File: config.mk
export PLATFORM = ihp-sg13g2
export DESIGN_NAME = contador_ms_16b
export DESIGN_NICKNAME = d
export VERILOG_FILES = /design/src/rtl/contador_ms_16b_pkg.sv /design/src/rtl/contador_ms_16b_divisor_ms.sv /design/src/rtl/contador_ms_16b.sv
export SDC_FILE = /design/constraint.sdc
export NUM_CORES = 1
export LEC_CHECK = 0
export BUFFER_PORTS_ARGS = -buffer_cell sg13g2_buf_4
export CAP_MARGIN = 10
export CORE_MARGIN = 24
export CORE_UTILIZATION = 41
export DETAILED_ROUTE_END_ITERATION = 10
export PLACE_DENSITY = 0.67
export SLEW_MARGIN = 25
export SYNTH_ARGS = -nofsm -noshare
export SYNTH_HDL_FRONTEND = slang
export SYNTH_SLANG_ARGS = --single-unit
File: constraint.sdc
create_clock -name clk -period 4 [get_ports clk]
set_input_delay 0.8 -clock clk [delete_from_list [all_inputs] [get_ports clk]]
set_output_delay 0.8 -clock clk [all_outputs]
set_load 0.02 [all_outputs]
File: src/rtl/contador_ms_16b_pkg.sv
// Shared definitions for the millisecond counter: FSM state encoding and counter width.
package contador_ms_16b_pkg;

    localparam int unsigned ANCHO_CUENTA = 16;

    typedef enum logic [1:0] {
        EST_REPOSO   = 2'b00,
        EST_CONTANDO = 2'b01,
        EST_PAUSA    = 2'b10
    } estado_e;

endpackage

File: src/rtl/contador_ms_16b_divisor_ms.sv
// Clock prescaler: counts enabled cycles modulo CICLOS_POR_MS and flags the terminal count.
// The clear input overrides the enable and suppresses the terminal-count flag.
module contador_ms_16b_divisor_ms #(
    parameter int unsigned CICLOS_POR_MS = 100000
) (
    input  logic clk,
    input  logic rst_n,
    input  logic en_i,
    input  logic clr_i,
    output logic fin_o
);

    localparam int unsigned AnchoPre = (CICLOS_POR_MS > 2) ? $clog2(CICLOS_POR_MS) : 1;
    localparam logic [AnchoPre-1:0] Terminal = AnchoPre'(CICLOS_POR_MS - 1);

    logic [AnchoPre-1:0] pre_q, pre_d;
    logic                fin;

    assign fin   = en_i && !clr_i && (pre_q == Terminal);
    assign fin_o = fin;

    // Next prescaler value: clear wins, then wrap on terminal count, else advance when enabled.
    always_comb begin
        pre_d = pre_q;
        if (clr_i) begin
            pre_d = '0;
        end else if (en_i) begin
            pre_d = fin ? '0 : pre_q + AnchoPre'(1);
        end
    end

    // Prescaler register.
    always_ff @(posedge clk or negedge rst_n) begin
        if (!rst_n) begin
            pre_q <= '0;
        end else begin
            pre_q <= pre_d;
        end
    end

endmodule

File: src/rtl/contador_ms_16b.sv
// Millisecond counter with start/pause/clear FSM, tick and overflow pulses.
// Optional build macro CONTADOR_SATURA_EN: saturate at 0xFFFF and park in PAUSA instead of wrapping.
module contador_ms_16b
    import contador_ms_16b_pkg::*;
#(
    parameter int unsigned CICLOS_POR_MS = 100000,
    parameter int unsigned ANCHO         = ANCHO_CUENTA
) (
    input  logic             clk,
    input  logic             rst_n,
    input  logic             iniciar,
    input  logic             detener,
    input  logic             limpiar,
    output logic [ANCHO-1:0] cuenta,
    output logic             tick_ms,
    output logic             desborde,
    output logic [1:0]       estado
);

`ifdef CONTADOR_SATURA_EN
    localparam bit Satura = 1'b1;
`else
    localparam bit Satura = 1'b0;
`endif

    estado_e          estado_q, estado_d;
    logic [ANCHO-1:0] cuenta_q, cuenta_d;
    logic             tick_q, tick_d;
    logic             desb_q, desb_d;

    logic pre_en, pre_clr, fin_ms, cuenta_max, satura_ahora;

    assign cuenta_max   = &cuenta_q;
    // Terminal count while already at full scale in saturating builds.
    assign satura_ahora = Satura && fin_ms && cuenta_max;

    assign pre_en  = (estado_q == EST_CONTANDO);
    // Entering CONTANDO from REPOSO always starts a fresh millisecond.
    assign pre_clr = limpiar || ((estado_q == EST_REPOSO) && iniciar);

    contador_ms_16b_divisor_ms #(
        .CICLOS_POR_MS(CICLOS_POR_MS)
    ) u_divisor (
        .clk  (clk),
        .rst_n(rst_n),
        .en_i (pre_en),
        .clr_i(pre_clr),
        .fin_o(fin_ms)
    );

    // FSM state register.
    always_ff @(posedge clk or negedge rst_n) begin
        if (!rst_n) begin
            estado_q <= EST_REPOSO;
        end else begin
            estado_q <= estado_d;
        end
    end

    // FSM next state; limpiar beats detener beats iniciar.
    always_comb begin
        estado_d = estado_q;
        if (limpiar) begin
            estado_d = EST_REPOSO;
        end else begin
            unique case (estado_q)
                EST_REPOSO: begin
                    if (iniciar) estado_d = EST_CONTANDO;
                end
                EST_CONTANDO: begin
                    if (detener || satura_ahora) estado_d = EST_PAUSA;
                end
                EST_PAUSA: begin
                    if (iniciar && !(Satura && cuenta_max)) estado_d = EST_CONTANDO;
                end
                default: estado_d = EST_REPOSO;
            endcase
        end
    end

    // Accumulator and pulse outputs; a terminal count still completes even if detener is set.
    always_comb begin
        cuenta_d = cuenta_q;
        tick_d   = 1'b0;
        desb_d   = 1'b0;
        if (limpiar) begin
            cuenta_d = '0;
        end else if (satura_ahora) begin
            desb_d = 1'b1;
        end else if (fin_ms) begin
            cuenta_d = cuenta_q + ANCHO'(1);
            tick_d   = 1'b1;
            desb_d   = cuenta_max;
        end
    end

    // Output registers.
    always_ff @(posedge clk or negedge rst_n) begin
        if (!rst_n) begin
            cuenta_q <= '0;
            tick_q   <= 1'b0;
            desb_q   <= 1'b0;
        end else begin
            cuenta_q <= cuenta_d;
            tick_q   <= tick_d;
            desb_q   <= desb_d;
        end
    end

    assign cuenta   = cuenta_q;
    assign tick_ms  = tick_q;
    assign desborde = desb_q;
    assign estado   = estado_q;

endmodule

=== Word level (Yosys, flattened, before mapping) ===
Index checks and enable logic that the tools add are counted.

* Reductions and logical operators: 11
* Div/mod/pow operators: 0
* Add/sub/neg operators: 2
* Equality and inequality tests: 5
* $mul: 0
* $lt $le $gt $ge: 0
* Multiplexer cells: 13
* Shift-type cells: 0
* Bitwise gates (word level): 0

{| class="wikitable"
|+ Operators by type and width
! cell !! count
|-
| two-way mux 17 bit || 3
|-
| two-way mux 16 bit || 2
|-
| adder 17 x 1 -> 17 bit (second input constant) || 1
|-
| == test 17 bit (second input constant) || 1
|-
| adder 16 x 1 -> 16 bit (second input constant) || 1
|-
| AND reduction 16 bit || 1
|-
| two-way mux 2 bit || 3
|-
| two-way mux 1 bit || 4
|-
| one-hot mux 2 bit (2 select lines) || 1
|-
| nonzero test 2 bit || 2
|-
| logical AND 1 bit || 3
|-
| inequality test 3 x 1 -> 1 bit (second input constant) || 1
|-
| inequality test 3 bit (second input constant) || 1
|-
| == test 2 x 1 -> 1 bit (second input constant) || 1
|-
| == test 2 bit (second input constant) || 1
|-
| zero test 2 bit || 1
|-
| AND reduction 2 bit || 1
|-
| OR reduction 2 bit || 1
|-
| zero test 1 bit || 1
|-
| logical OR 1 bit || 1
|}

* Memory bits (writable): 0
* Bits in latches: 0
* Logic and storage cells: 36
* Input port bits: 5
* Bits in registers: 37
* Memory bits (read-only): 0
* Output and inout bits: 20
* Memories: 0

=== Logic depth before layout (Yosys ltp) ===
Gate-level depths: netlist (run 1).

* Depth in word-level cells: 9
* Gate-level depth with buffers: 7
* Gate-level depth less buffers: 5

=== By module ===
Synthesis (run 1) repeated with hierarchy kept, for this count alone.

* Cells, all modules: 201
* Area total of the unflattened synthesis: 3,432.8 um2

{| class="wikitable"
|+ Modules (own cells, without submodules)
! module !! cells an instance !! times used !! seq. area each (um2) !! area each (um2)
|-
| contador_ms_16b || 95 || 1 || 979.8 || 1,738.2
|-
| contador_ms_16b_divisor_ms || 106 || 1 || 832.8 || 1,694.6
|}

=== Least setup slack after synthesis (run 1) ===
No wires, ideal clock.

* Kind: input -> register
* From: input port limpiar
* To: register u_divisor.pre_q[11]
* Required time: 3,883 ps
* Setup slack: 2,303 ps
* Path buffers: 2
* Arrival: 1,580 ps
* Setup time: 117 ps
* Cell stages on the path: 7
* Cell sequence: buf_1 inv_1 o21ai_1 buf_1 and4_1 a21o_1 and2_1

* Word-level cells in the longest chain between the ends: 7
* Elaborated cells between the ends (all ways): 8
* Classes of those cells: 3 x mux; 5 x reduce/logical

{| class="wikitable"
|+ Ends and longest elaborated chain
! element !! line !! RTL
|-
| from (decl) || contador_ms_16b.sv:13 || <nowiki>input logic limpiar,</nowiki>
|-
| logical OR 1 bit * || contador_ms_16b.sv:39 || <nowiki>assign pre_clr = limpiar || ((estado_q == EST_REPOSO) && iniciar);</nowiki>
|-
| zero test 1 bit || contador_ms_16b_divisor_ms.sv:19 || <nowiki>assign fin = en_i && !clr_i && (pre_q == Terminal);</nowiki>
|-
| logical AND 1 bit (2 in series) || contador_ms_16b_divisor_ms.sv:19 ||
|-
| two-way mux 17 bit || contador_ms_16b_divisor_ms.sv:28 || <nowiki>pre_d = fin ? '0 : pre_q + AnchoPre'(1);</nowiki>
|-
| two-way mux 17 bit || contador_ms_16b_divisor_ms.sv:27 || <nowiki>end else if (en_i) begin</nowiki>
|-
| two-way mux 17 bit || contador_ms_16b_divisor_ms.sv:25 || <nowiki>if (clr_i) begin</nowiki>
|-
| to (signal assigned) || contador_ms_16b_divisor_ms.sv:37 || <nowiki>pre_q <= pre_d;</nowiki>
|-
| to (decl) || contador_ms_16b_divisor_ms.sv:16 || <nowiki>logic [AnchoPre-1:0] pre_q, pre_d;</nowiki>
|}

Every way passes the cells marked *; elsewhere a longest branch is shown, timed or not. The select of a mux whose other input is x is not followed.
A chain may end at the register's enable or synchronous reset.

=== Final worst setup path (run 1) ===
* From: register u_divisor.pre_q[0]
* To: register cuenta_q[4] (netlist: cuenta[4])

* Word-level cells in the longest chain between the ends: 3

{| class="wikitable"
|+ Ends and longest elaborated chain
! element !! line !! RTL
|-
| == test 17 bit || contador_ms_16b_divisor_ms.sv:19 ||
|-
| logical AND 1 bit || contador_ms_16b_divisor_ms.sv:19 ||
|-
| nonzero test 2 bit (no line) || -- ||
|-
| to (signal assigned) || contador_ms_16b.sv:104 || <nowiki>cuenta_q <= cuenta_d;</nowiki>
|-
| to (decl) || contador_ms_16b.sv:27 || <nowiki>logic [ANCHO-1:0] cuenta_q, cuenta_d;</nowiki>
|}

No other way between the ends.

==> flow_summary.json, run 1 <==
{
  "max-cap-violations": 0,
  "switching_power_w": 0.000101,
  "whs_ns": 0.320,
  "detailedPlace.worstSlack_ns": 2.02,
  "filler_cell_count": 475,
  "run_status": "completed",
  "dp_cells": 239,
  "startpoint_type_of_the_worst_setup_path": "register",
  "routed-wl-metal4_um": 53,
  "ctsRootBufferMaster": "buf_4",
  "violation_count_after_the_first_detailed_routing_iteration": 135,
  "pins_over_their_fanout_limit": 0,
  "post_cts_resized": 0,
  "worstMarginPinSlew_ns": 0.428,
  "post_synth_mux_area_share_pct": 0.519,
  "post_synth.cell_area_avg_um2": 16.5,
  "floorplan.core_area_um2": 8010,
  "min_period_ns": 1.76,
  "worstRegToRegCells": 6,
  "wl_metal2_mm": 3.33,
  "synth-compound-area-share_pct": 10.6,
  "dieHeight_um": 140,
  "netlist_instances": 212,
  "hold_path_end": "desborde$_DFF_PN0_",
  "floorplan.io_pins": 25,
  "drc": 0,
  "dominant_cell_type_by_area_after_synthesis": "dfrbpq_1",
  "drtPass1Iterations": 4,
  "power_switching_share_pct": 14.6,
  "timing.slew.headroom_pct": 82.9,
  "timing.critical_path.to_type": "register",
  "dominant_combinational_cell_family_by_area_after_synthesis": "simple AND/OR/NAND/NOR gates",
  "port_buffers": 24,
  "unrepaired_setup_endpoints_after_global_routing": "false",
  "seq_power_share_pct": 72.5,
  "post_drt_via_cell_ratio": 6.46,
  "globalRouteOverflowTotal": 0,
  "groute.usage.overall_pct": 4.57,
  "reg2reg_to": "cuenta[4]$_DFFE_PN0P_",
  "synth-xor-area-share_pct": 5.81,
  "cp_data_arrival_time_ns": 1.86,
  "maximum_number_of_pins_on_one_net_before_global_route_repair": 9,
  "numCtsBuffers": 9,
  "finClkSkew_ns": 0.00664,
  "nets": 255,
  "first_pass_grt_wire_length_mm": 10.1,
  "post_route_cells_drive_above_1_share_pct": 14.3,
  "first_global_vias": 1647,
  "multi_input_area_um2": 1580,
  "seq_area_frac_synth_pct": 51.8,
  "nWellTaps": 0,
  "wl_metal3_mm": 2.64,
  "clock_path_buffers": 2,
  "post_synth_main_area_contributors": "dfrbpq_1 (52%), o21ai_1 (5.7%), nor2_1 (5.4%)",
  "power_frac_comb_pct": 3.3,
  "regArea_um2": 1810,
  "report.final.slew_viol_count": 0,
  "final.period_utilization_pct": 43.9,
  "clock_sink_count": 37,
  "hold_class": "reg2reg",
  "grt_antenna_before_repair": 0,
  "clk_transition_reported_paths_ns": 0.04,
  "min_from": "cuenta[15]$_DFFE_PN0P_",
  "power.ir.vdd_worst_v": 0.000989,
  "post_synth_and_or_nand_nor_area_fraction_pct": 28.2,
  "worst_hold_depth": 2,
  "hold_buffers": 0,
  "total_power_w": 0.000694,
  "fp-row-count": 23,
  "worst_slack_ns": 2.24,
  "synth_top_area_share_pct": 51.8,
  "detail-route-antenna-nets": 0,
  "r2r_start": "u_divisor.pre_q[0]$_DFFE_PN0P_",
  "syn_to_final_growth_pct": 14.4,
  "detailedPlacementHpwl_mm": 4.59,
  "yosys_register_bits": 37,
  "synthesis.nets": 217,
  "totalWireLength_mm": 6.03,
  "count_of_endpoints_failing_hold_in_the_final_timing_report": 0,
  "p_clk_share_pct": 24.2,
  "intPower_w": 0.000593,
  "tritoncts": "done",
  "leakage_power_nw": 266,
  "dieArea_um2": 19700,
  "finish.cell_count_without_fillers": 251,
  "cts_post_setup_buffers_inserted": 0,
  "num_antenna_cells": 0,
  "synth_cell_types": 28,
  "worstSkewPairLatency_ns": 0.23,
  "routed_wire_per_std_cell_um": 24.0,
  "regToRegSetupSlack_ns": 2.24,
  "netlist_area_um2": 3500,
  "die-width_um": 140,
  "ys_warn_count": 1,
  "setup-violations-final": 0,
  "cp_max_fo": 8,
  "total_number_of_vias": 1621,
  "gp_routability_congestion": 0.479,
  "clock.fmax_mhz": 569,
  "ctsHtreeMaxLevel": 3,
  "power_density_nw_per_um2": 174,
  "initial_cell_density_of_the_core_pct": 43.7,
  "path_class": "reg2reg",
  "cp.required_ns": 4.10,
  "tns_ns": 0
}
## per-stage QoR
stage | util, % | area [µm²]
detailed placement | 48.1 | 3850
CTS | 49.9 | 4000
global route | 49.9 | 4000
global placement | 48.1 | 3850
floorplan | - | 3500
finish | 49.9 | 4000
## metal layers
metal	up-vias	GRT usage, %	share of wire, %
Metal5	-	0	0
Metal4	0	0	0.88
Metal3	12	7.05	44
Metal2	751	11.8	55
Metal1	858	-	-
## sequential cells by signal, indices dropped and copies added (netlist names)
signal,cells
u_divisor.pre_q,17
cuenta,16
estado,2
desborde,1
tick_ms,1
## synthesized netlist by cell type
library cell   n
mux2_1         1
buf_4          2
nor2b_1        2
nand3_1        9
or3_2          1
nor3_1         5
inv_1          9
nand2_1       21
a21o_1         1
or4_2          1
nor4_1         3
a221oi_1       1
or3_1          6
nor2_1        26
or4_1          2
xor2_1         9
buf_1          4
and4_1         3
a21oi_1       16
dfrbpq_1      37
nand3b_1       1
o21ai_1       22
and3_1         3
nor4_2         1
xnor2_1        5
nand2b_1       3
and2_1         5
nand4_1       13
## critical path: stages, from the launching register on
cell	delay [ns]
dfrbpq_1	0.25
nand4_1	0.35
nor4_2	0.28
nand4_1	0.29
buf_1	0.21
or3_2	0.19
a21oi_1	0.07
## placed cells by master, fill, tap and decap left out, types with 6 or more instances in the layout
master    netlist  routed
xor2_1          9       9
dfrbpq_1       37      37
buf_1           4       9
o21ai_1        22      22
nand2_1        21      21
inv_1           9      12
nand4_1        13      13
nand3_1         9       9
or3_1           6       6
nor2_1         26      26
buf_4           2      33
a21oi_1        16      16
## logic make-up (layout without fill, tap and decap cells)
kind of cell,after synthesis,after routing
flops,37,37
simple gates,105,105
xor+xnor,14,14
mux,1,1
buf+inv,15,54
compound gates,40,40
## worst max-delay path by stage
stage                                        start                         endpoint  slack (ns)  cells after the start
finish              u_divisor.pre_q[0]$_DFFE_PN0P_            cuenta[4]$_DFFE_PN0P_        2.24                      6
global route        u_divisor.pre_q[0]$_DFFE_PN0P_            cuenta[4]$_DFFE_PN0P_        2.05                      6
CTS                 u_divisor.pre_q[0]$_DFFE_PN0P_            cuenta[4]$_DFFE_PN0P_        2.26                      6
detailed placement                         limpiar            cuenta[4]$_DFFE_PN0P_        2.02                      6
global placement                           limpiar            cuenta[4]$_DFFE_PN0P_        2.04                      6
floorplan                                  limpiar  u_divisor.pre_q[11]$_DFFE_PN0P_        2.30                      7
## cell type report
class,count,area share (%)
Sequential cell,37,45.3
Multi-Input combinational cell,160,39.5
Timing Repair Buffer,33,10.3
Clock buffer,9,3.27
Inverter,9,1.22
Clock inverter,3,0.408
## power groups by stage
stage          clock (W)  sequential (W)  combinational (W)
4_1_cts         0.000173        0.000503          0.0000236
5_1_grt         0.000188        0.000503          0.0000261
3_5_place_dp           0        0.000509          0.0000234
3_3_place_gp           0        0.000509          0.0000236
2_1_floorplan          0        0.000510         0.00000983
6_report        0.000168        0.000503          0.0000231
(Power assumes the default switching activity.)
==> inputs of run 2 (changes only) <==
--- a/config.mk
+++ b/config.mk
@@ -10,7 +10,7 @@
 export CORE_MARGIN = 24
 export CORE_UTILIZATION = 41
 export DETAILED_ROUTE_END_ITERATION = 10
-export PLACE_DENSITY = 0.67
+export PLACE_DENSITY = 0.69
 export SLEW_MARGIN = 25
 export SYNTH_ARGS = -nofsm -noshare
 export SYNTH_HDL_FRONTEND = slang
==> constraint.sdc (replaced) <==
create_clock -name clk -period 1.58 [get_ports clk]
set_input_delay 0.316 -clock clk [delete_from_list [all_inputs] [get_ports clk]]
set_output_delay 0.316 -clock clk [all_outputs]
set_load 0.02 [all_outputs]
==> run 2 against run 1 <==
Via count increased by 0.62%. Total power increased to 2.5 times the previous value. Flip-flop and latch count unchanged. Count of clock-buffer cells in the layout unchanged. Sequential power increased to 2.5 times the previous value.
==> flow_summary.json, run 2 (synthesis gave the netlist of run 1 again) <==
{
  "final_core_util_pct": 51.2,
  "r2r_start": "u_divisor.pre_q[1]$_DFFE_PN0P_",
  "post_route_cells_drive_above_1_share_pct": 14.8,
  "layout.cells.most_common_list": "dfrbpq_1 (37), buf_4 (33), nor2_1 (26)",
  "path_class": "reg2reg",
  "globalRouteOverflowTotal": 0,
  "cp_data_arrival_time_ns": 1.53,
  "worstSkewPairLatency_ns": 0.23,
  "setup-violations-final": 0,
  "final.period_utilization_pct": 90.6,
  "leakage_power_nw": 265,
  "clock.fmax_mhz": 698,
  "wl_metal3_mm": 2.83,
  "pins_over_their_fanout_limit": 0,
  "cp.required_ns": 1.68,
  "max-cap-violations": 0,
  "largest_register_ff_count": 17,
  "initial_cell_density_of_the_core_pct": 43.7,
  "worstRegToRegCells": 7,
  "seq_power_share_pct": 72.1,
  "tns_ns": 0,
  "nets": 268,
  "num_antenna_cells": 0,
  "dieHeight_um": 140,
  "post_drt_via_cell_ratio": 6.18,
  "layout.cells.most_common": "dfrbpq_1",
  "regToRegSetupSlack_ns": 0.15,
  "startpoint": "u_divisor.pre_q[1]$_DFFE_PN0P_",
  "critPathCapture": "cuenta[11]$_DFFE_PN0P_",
  "clk_transition_reported_paths_ns": 0.04,
  "floorplan.io_pins": 25,
  "drtPass1Iterations": 4,
  "maximum_number_of_pins_on_one_net_before_global_route_repair": 9,
  "max_flop_register": "u_divisor.pre_q",
  "dieArea_um2": 19700,
  "detailedPlacementHpwl_mm": 4.76,
  "totalWireLength_mm": 6.22,
  "timing.slew.headroom_pct": 85.3,
  "timing.critical_path.to_type": "register",
  "clock_sink_count": 37,
  "startpoint_type_of_the_worst_setup_path": "register",
  "syn_to_final_growth_pct": 17.3,
  "first_pass_grt_wire_length_mm": 10.1,
  "fp-row-count": 23,
  "switching_power_w": 0.000264,
  "finClkSkew_ns": 0.00402,
  "worstMarginPinSlew_ns": 0.369,
  "power_frac_comb_pct": 3.5,
  "ctsRootBufferMaster": "buf_4",
  "violation_count_after_the_first_detailed_routing_iteration": 120,
  "groute.usage.overall_pct": 4.66,
  "die-width_um": 140,
  "power_density_nw_per_um2": 431,
  "detail-route-antenna-nets": 0,
  "min_period_ns": 1.43,
  "cp_max_fo": 8,
  "p_clk_share_pct": 24.4,
  "count_of_endpoints_failing_hold_in_the_final_timing_report": 0,
  "power_switching_share_pct": 14.9,
  "port_buffers": 24,
  "nWellTaps": 0,
  "tritoncts": "done",
  "gp_routability_congestion": 0.473,
  "unrepaired_setup_endpoints_after_global_routing": "false",
  "ctsHtreeMaxLevel": 3,
  "grt_antenna_before_repair": 0,
  "wl_metal2_mm": 3.33,
  "drc": 0,
  "routed_wire_per_std_cell_um": 23.6,
  "power.ir.vdd_worst_v": 0.00302,
  "first_global_vias": 1675,
  "clock_path_buffers": 2,
  "run_status": "completed",
  "hold_buffers": 0,
  "intPower_w": 0.00150,
  "routed-wl-metal4_um": 64,
  "numCtsBuffers": 9,
  "total_number_of_vias": 1631,
  "reg2reg_to": "cuenta[11]$_DFFE_PN0P_",
  "floorplan.core_area_um2": 8010,
  "hold_class": "in2reg",
  "report.final.slew_viol_count": 0
}
[run 2: changes by cell type in the layout (fill, tap and decap cells not counted)]
cell,before,now
buf_1,9,20
buf_2,0,2
nor2b_1,2,1
nor2b_2,0,1
[run 2: worst max-delay path, cell delays in order (launching register included)]
cell and delay, ns:
dfrbpq_1 0.23, nand4_1 0.21, nor4_2 0.26, nand4_1 0.13, buf_2 0.15, buf_1 0.12, or3_1 0.14, a21oi_1 0.07
[run 2: per-layer routing]
| metal | part of all wire (%) | vias up | GRT usage [%] |
|---|---|---|---|
| Metal5 | 0 | - | 0 |
| Metal4 | 1.0 | 0 | 0.0235 |
| Metal3 | 45 | 18 | 7.32 |
| Metal2 | 54 | 733 | 11.8 |
| Metal1 | - | 880 | - |
[run 2: worst min-delay path by stage]
| stage | cells past startpoint | slack (ns) | start | endpoint |
|---|---|---|---|---|
| final | 2 | 0.26 | limpiar | estado[1]$_DFFE_PN0P_ |
| after global routing | 2 | 0.23 | limpiar | estado[1]$_DFFE_PN0P_ |
| after CTS | 2 | 0.25 | limpiar | estado[1]$_DFFE_PN0P_ |
| after detailed placement | 2 | 0.30 | cuenta[14]$_DFFE_PN0P_ | desborde$_DFF_PN0_ |
| after global placement | 2 | 0.30 | cuenta[14]$_DFFE_PN0P_ | desborde$_DFF_PN0_ |
| after floorplan | 1 | 0.28 | u_divisor.pre_q[2]$_DFFE_PN0P_ | u_divisor.pre_q[2]$_DFFE_PN0P_ |
[run 2: cell type report]
cell class	instances	area, µm²
repair buffers	46	512
clock buffers	9	131
inverters	9	49.0
clock inverters	3	16.3
fillers	455	3910
flip-flops and latches	37	1810
multi-input cells	160	1580
[run 2: stage by stage]
step	cells	power, W	setup WS (ns)	hold WS, ns	cell area [µm²]
floorplan	212	0.00132	0.280	0.285	3500
global placement	250	0.00135	0.187	0.304	3940
detailed placement	250	0.00135	0.139	0.304	3940
CTS	262	0.00178	0.128	0.250	4080
global route	264	0.00183	0.00541	0.231	4100
finish	264	0.00177	0.148	0.260	4100
[run 2: repair_timing]
action                                  4_1_cts  5_1_grt
endpoints found under the setup margin        0        5
setup buffers                                 0        2
resized for setup                             0        2
[run 2: power by group through the flow]
| stage | sequential, W | combinational (W) | clock, W |
|---|---|---|---|
| after detailed placement | 0.00129 | 0.0000623 | 0 |
| after floorplan | 0.00129 | 0.0000249 | 0 |
| after CTS | 0.00127 | 0.0000627 | 0.000444 |
| after global placement | 0.00129 | 0.0000624 | 0 |
| final | 0.00127 | 0.0000619 | 0.000432 |
| after global routing | 0.00127 | 0.0000684 | 0.000492 |
==> inputs of run 3 (changes only) <==
--- a/config.mk
+++ b/config.mk
@@ -11,6 +11,7 @@
 export CORE_UTILIZATION = 41
 export DETAILED_ROUTE_END_ITERATION = 10
 export PLACE_DENSITY = 0.69
+export REMOVE_ABC_BUFFERS = 1
 export SLEW_MARGIN = 25
 export SYNTH_ARGS = -nofsm -noshare
 export SYNTH_HDL_FRONTEND = slang
==> run 3 against run 2 <==
Critical path depth stayed put. First-iteration DRC count is 13% higher. Maximum frequency increased by 2.9%. Largest cell class unchanged. Count of clock-buffer cells in the layout stayed put. Worst setup slack better by 0.040 ns. Total power down 0.65%.
==> flow_summary.json, run 3 (synthesis gave the netlist of run 1 again) <==
{
  "detailed_place.area_um2": 3940,
  "layout.cells.most_common_list": "dfrbpq_1 (37), buf_4 (34), nor2_1 (26)",
  "maximum_number_of_pins_on_one_net_before_global_route_repair": 9,
  "nWellTaps": 0,
  "syn_to_final_growth_pct": 17.3,
  "power_density_nw_per_um2": 428,
  "drc": 0,
  "count_of_endpoints_failing_hold_in_the_final_timing_report": 0,
  "power.ir.vdd_worst_v": 0.00247,
  "total_power_w": 0.00176,
  "detail-route-antenna-nets": 0,
  "max-cap-violations": 0,
  "clk_transition_reported_paths_ns": 0.04,
  "gp_routability_congestion": 0.484,
  "worst_slack_ns": 0.188,
  "totalWireLength_mm": 6.07,
  "max_flop_register": "u_divisor.pre_q",
  "globalRouteOverflowTotal": 0,
  "detailedPlace.worstSlack_ns": 0.122,
  "die-width_um": 140,
  "violation_count_after_the_first_detailed_routing_iteration": 135,
  "post_route_cells_drive_above_1_share_pct": 15.2,
  "floorplan.io_pins": 25,
  "dieArea_um2": 19700,
  "initial_cell_density_of_the_core_pct": 43.7,
  "final_core_util_pct": 51.2,
  "leakage_power_nw": 265,
  "total_number_of_vias": 1625,
  "first_pass_grt_wire_length_mm": 9.84,
  "dieHeight_um": 140,
  "cp.required_ns": 1.68,
  "grt_antenna_before_repair": 0,
  "filler_cell_count": 458,
  "post_drt_via_cell_ratio": 6.18,
  "floorplan.core_area_um2": 8010,
  "setup-violations-final": 0,
  "timing.critical_path.to_type": "register",
  "nets": 267,
  "numCtsBuffers": 9,
  "cp_max_fo": 7,
  "report.final.slew_viol_count": 0,
  "pins_over_their_fanout_limit": 0,
  "worstSkewPairLatency_ns": 0.23,
  "unrepaired_setup_endpoints_after_global_routing": "false",
  "clock.fmax_mhz": 718,
  "worstMarginPinSlew_ns": 0.413,
  "ctsRootBufferMaster": "buf_4",
  "groute.usage.overall_pct": 4.47,
  "timing.slew.headroom_pct": 83.5,
  "fp-row-count": 23,
  "hold_buffers": 0,
  "run_status": "completed",
  "clock_path_buffers": 2,
  "routed_wire_per_std_cell_um": 23.1,
  "largest_register_ff_count": 17,
  "final.period_utilization_pct": 88.1,
  "path_class": "reg2reg",
  "finClkSkew_ns": 0.00683,
  "layout.cells.most_common": "dfrbpq_1",
  "drtPass1Iterations": 4,
  "tritoncts": "done",
  "hold_class": "in2reg",
  "clock_sink_count": 37,
  "ctsHtreeMaxLevel": 3,
  "cp_data_arrival_time_ns": 1.49,
  "detailedPlacementHpwl_mm": 4.72,
  "min_period_ns": 1.39,
  "fin_area_um2": 4100,
  "startpoint_type_of_the_worst_setup_path": "register",
  "num_antenna_cells": 0,
  "port_buffers": 24,
  "first_global_vias": 1673
}
[run 3: cell type report]
type                       instances  area (µm²)  area share, %
sequential                        37        1810           44.2
clock buffer                       9         131           3.18
inverter                           9        49.0           1.19
multi-input combinational        160        1580           38.6
clock inverter                     3        16.3          0.398
timing repair buffer              45         512           12.5
[run 3: worst paths after layout]
| path | slack, ns | depth (start not counted) | to | startpoint |
|---|---|---|---|---|
| setup / recovery | 0.19 | 7 | cuenta[4]$_DFFE_PN0P_ | u_divisor.pre_q[1]$_DFFE_PN0P_ |
| hold / removal | 0.26 | 2 | cuenta[14]$_DFFE_PN0P_ | limpiar |
| setup reg to reg | 0.19 | 7 | cuenta[4]$_DFFE_PN0P_ | u_divisor.pre_q[1]$_DFFE_PN0P_ |
| hold reg to reg | 0.32 | 2 | desborde$_DFF_PN0_ | cuenta[14]$_DFFE_PN0P_ |
| max in group asynchronous | 0.97 | 2 | u_divisor.pre_q[3]$_DFFE_PN0P_ | rst_n |
| min in group asynchronous | 0.30 | 1 | cuenta[12]$_DFFE_PN0P_ | rst_n |
[run 3: layer usage]
layer | vias up | track usage (%) | wire length, µm
Metal2 | 702 | 10.7 | 3090
Metal3 | 41 | 7.30 | 2700
Metal5 | - | 0 | 0
Metal4 | 0 | 0.305 | 283
Metal1 | 882 | - | -
[run 3: timing repair]
item,in CTS,in global routing
endpoints found under the setup margin,0,4
gates resized for setup,0,1
setup buffers,0,2
hold endpoints to repair,0,0
[run 3: through the flow]
step | hold WS, ns | setup TNS [ns] | std cells
after floorplan | 0.285 | -0.0105 | 206
after global placement | 0.306 | 0 | 249
after detailed placement | 0.309 | 0 | 249
after CTS | 0.247 | 0 | 261
after global routing | 0.232 | 0 | 263
final | 0.257 | 0 | 263
[run 3: power breakdown]
part           switching (W)  internal [W]
clock               0.000207      0.000214
combinational      0.0000422     0.0000197
sequential        0.00000349       0.00127
total               0.000253       0.00150
[run 3: critical path, cell delays in order, from the launching register on]
cell and delay (ns):
dfrbpq_1 0.23, nand4_1 0.20, nor4_2 0.24, nand4_1 0.13, buf_2 0.14, buf_4 0.10, or3_2 0.16, a21oi_1 0.07
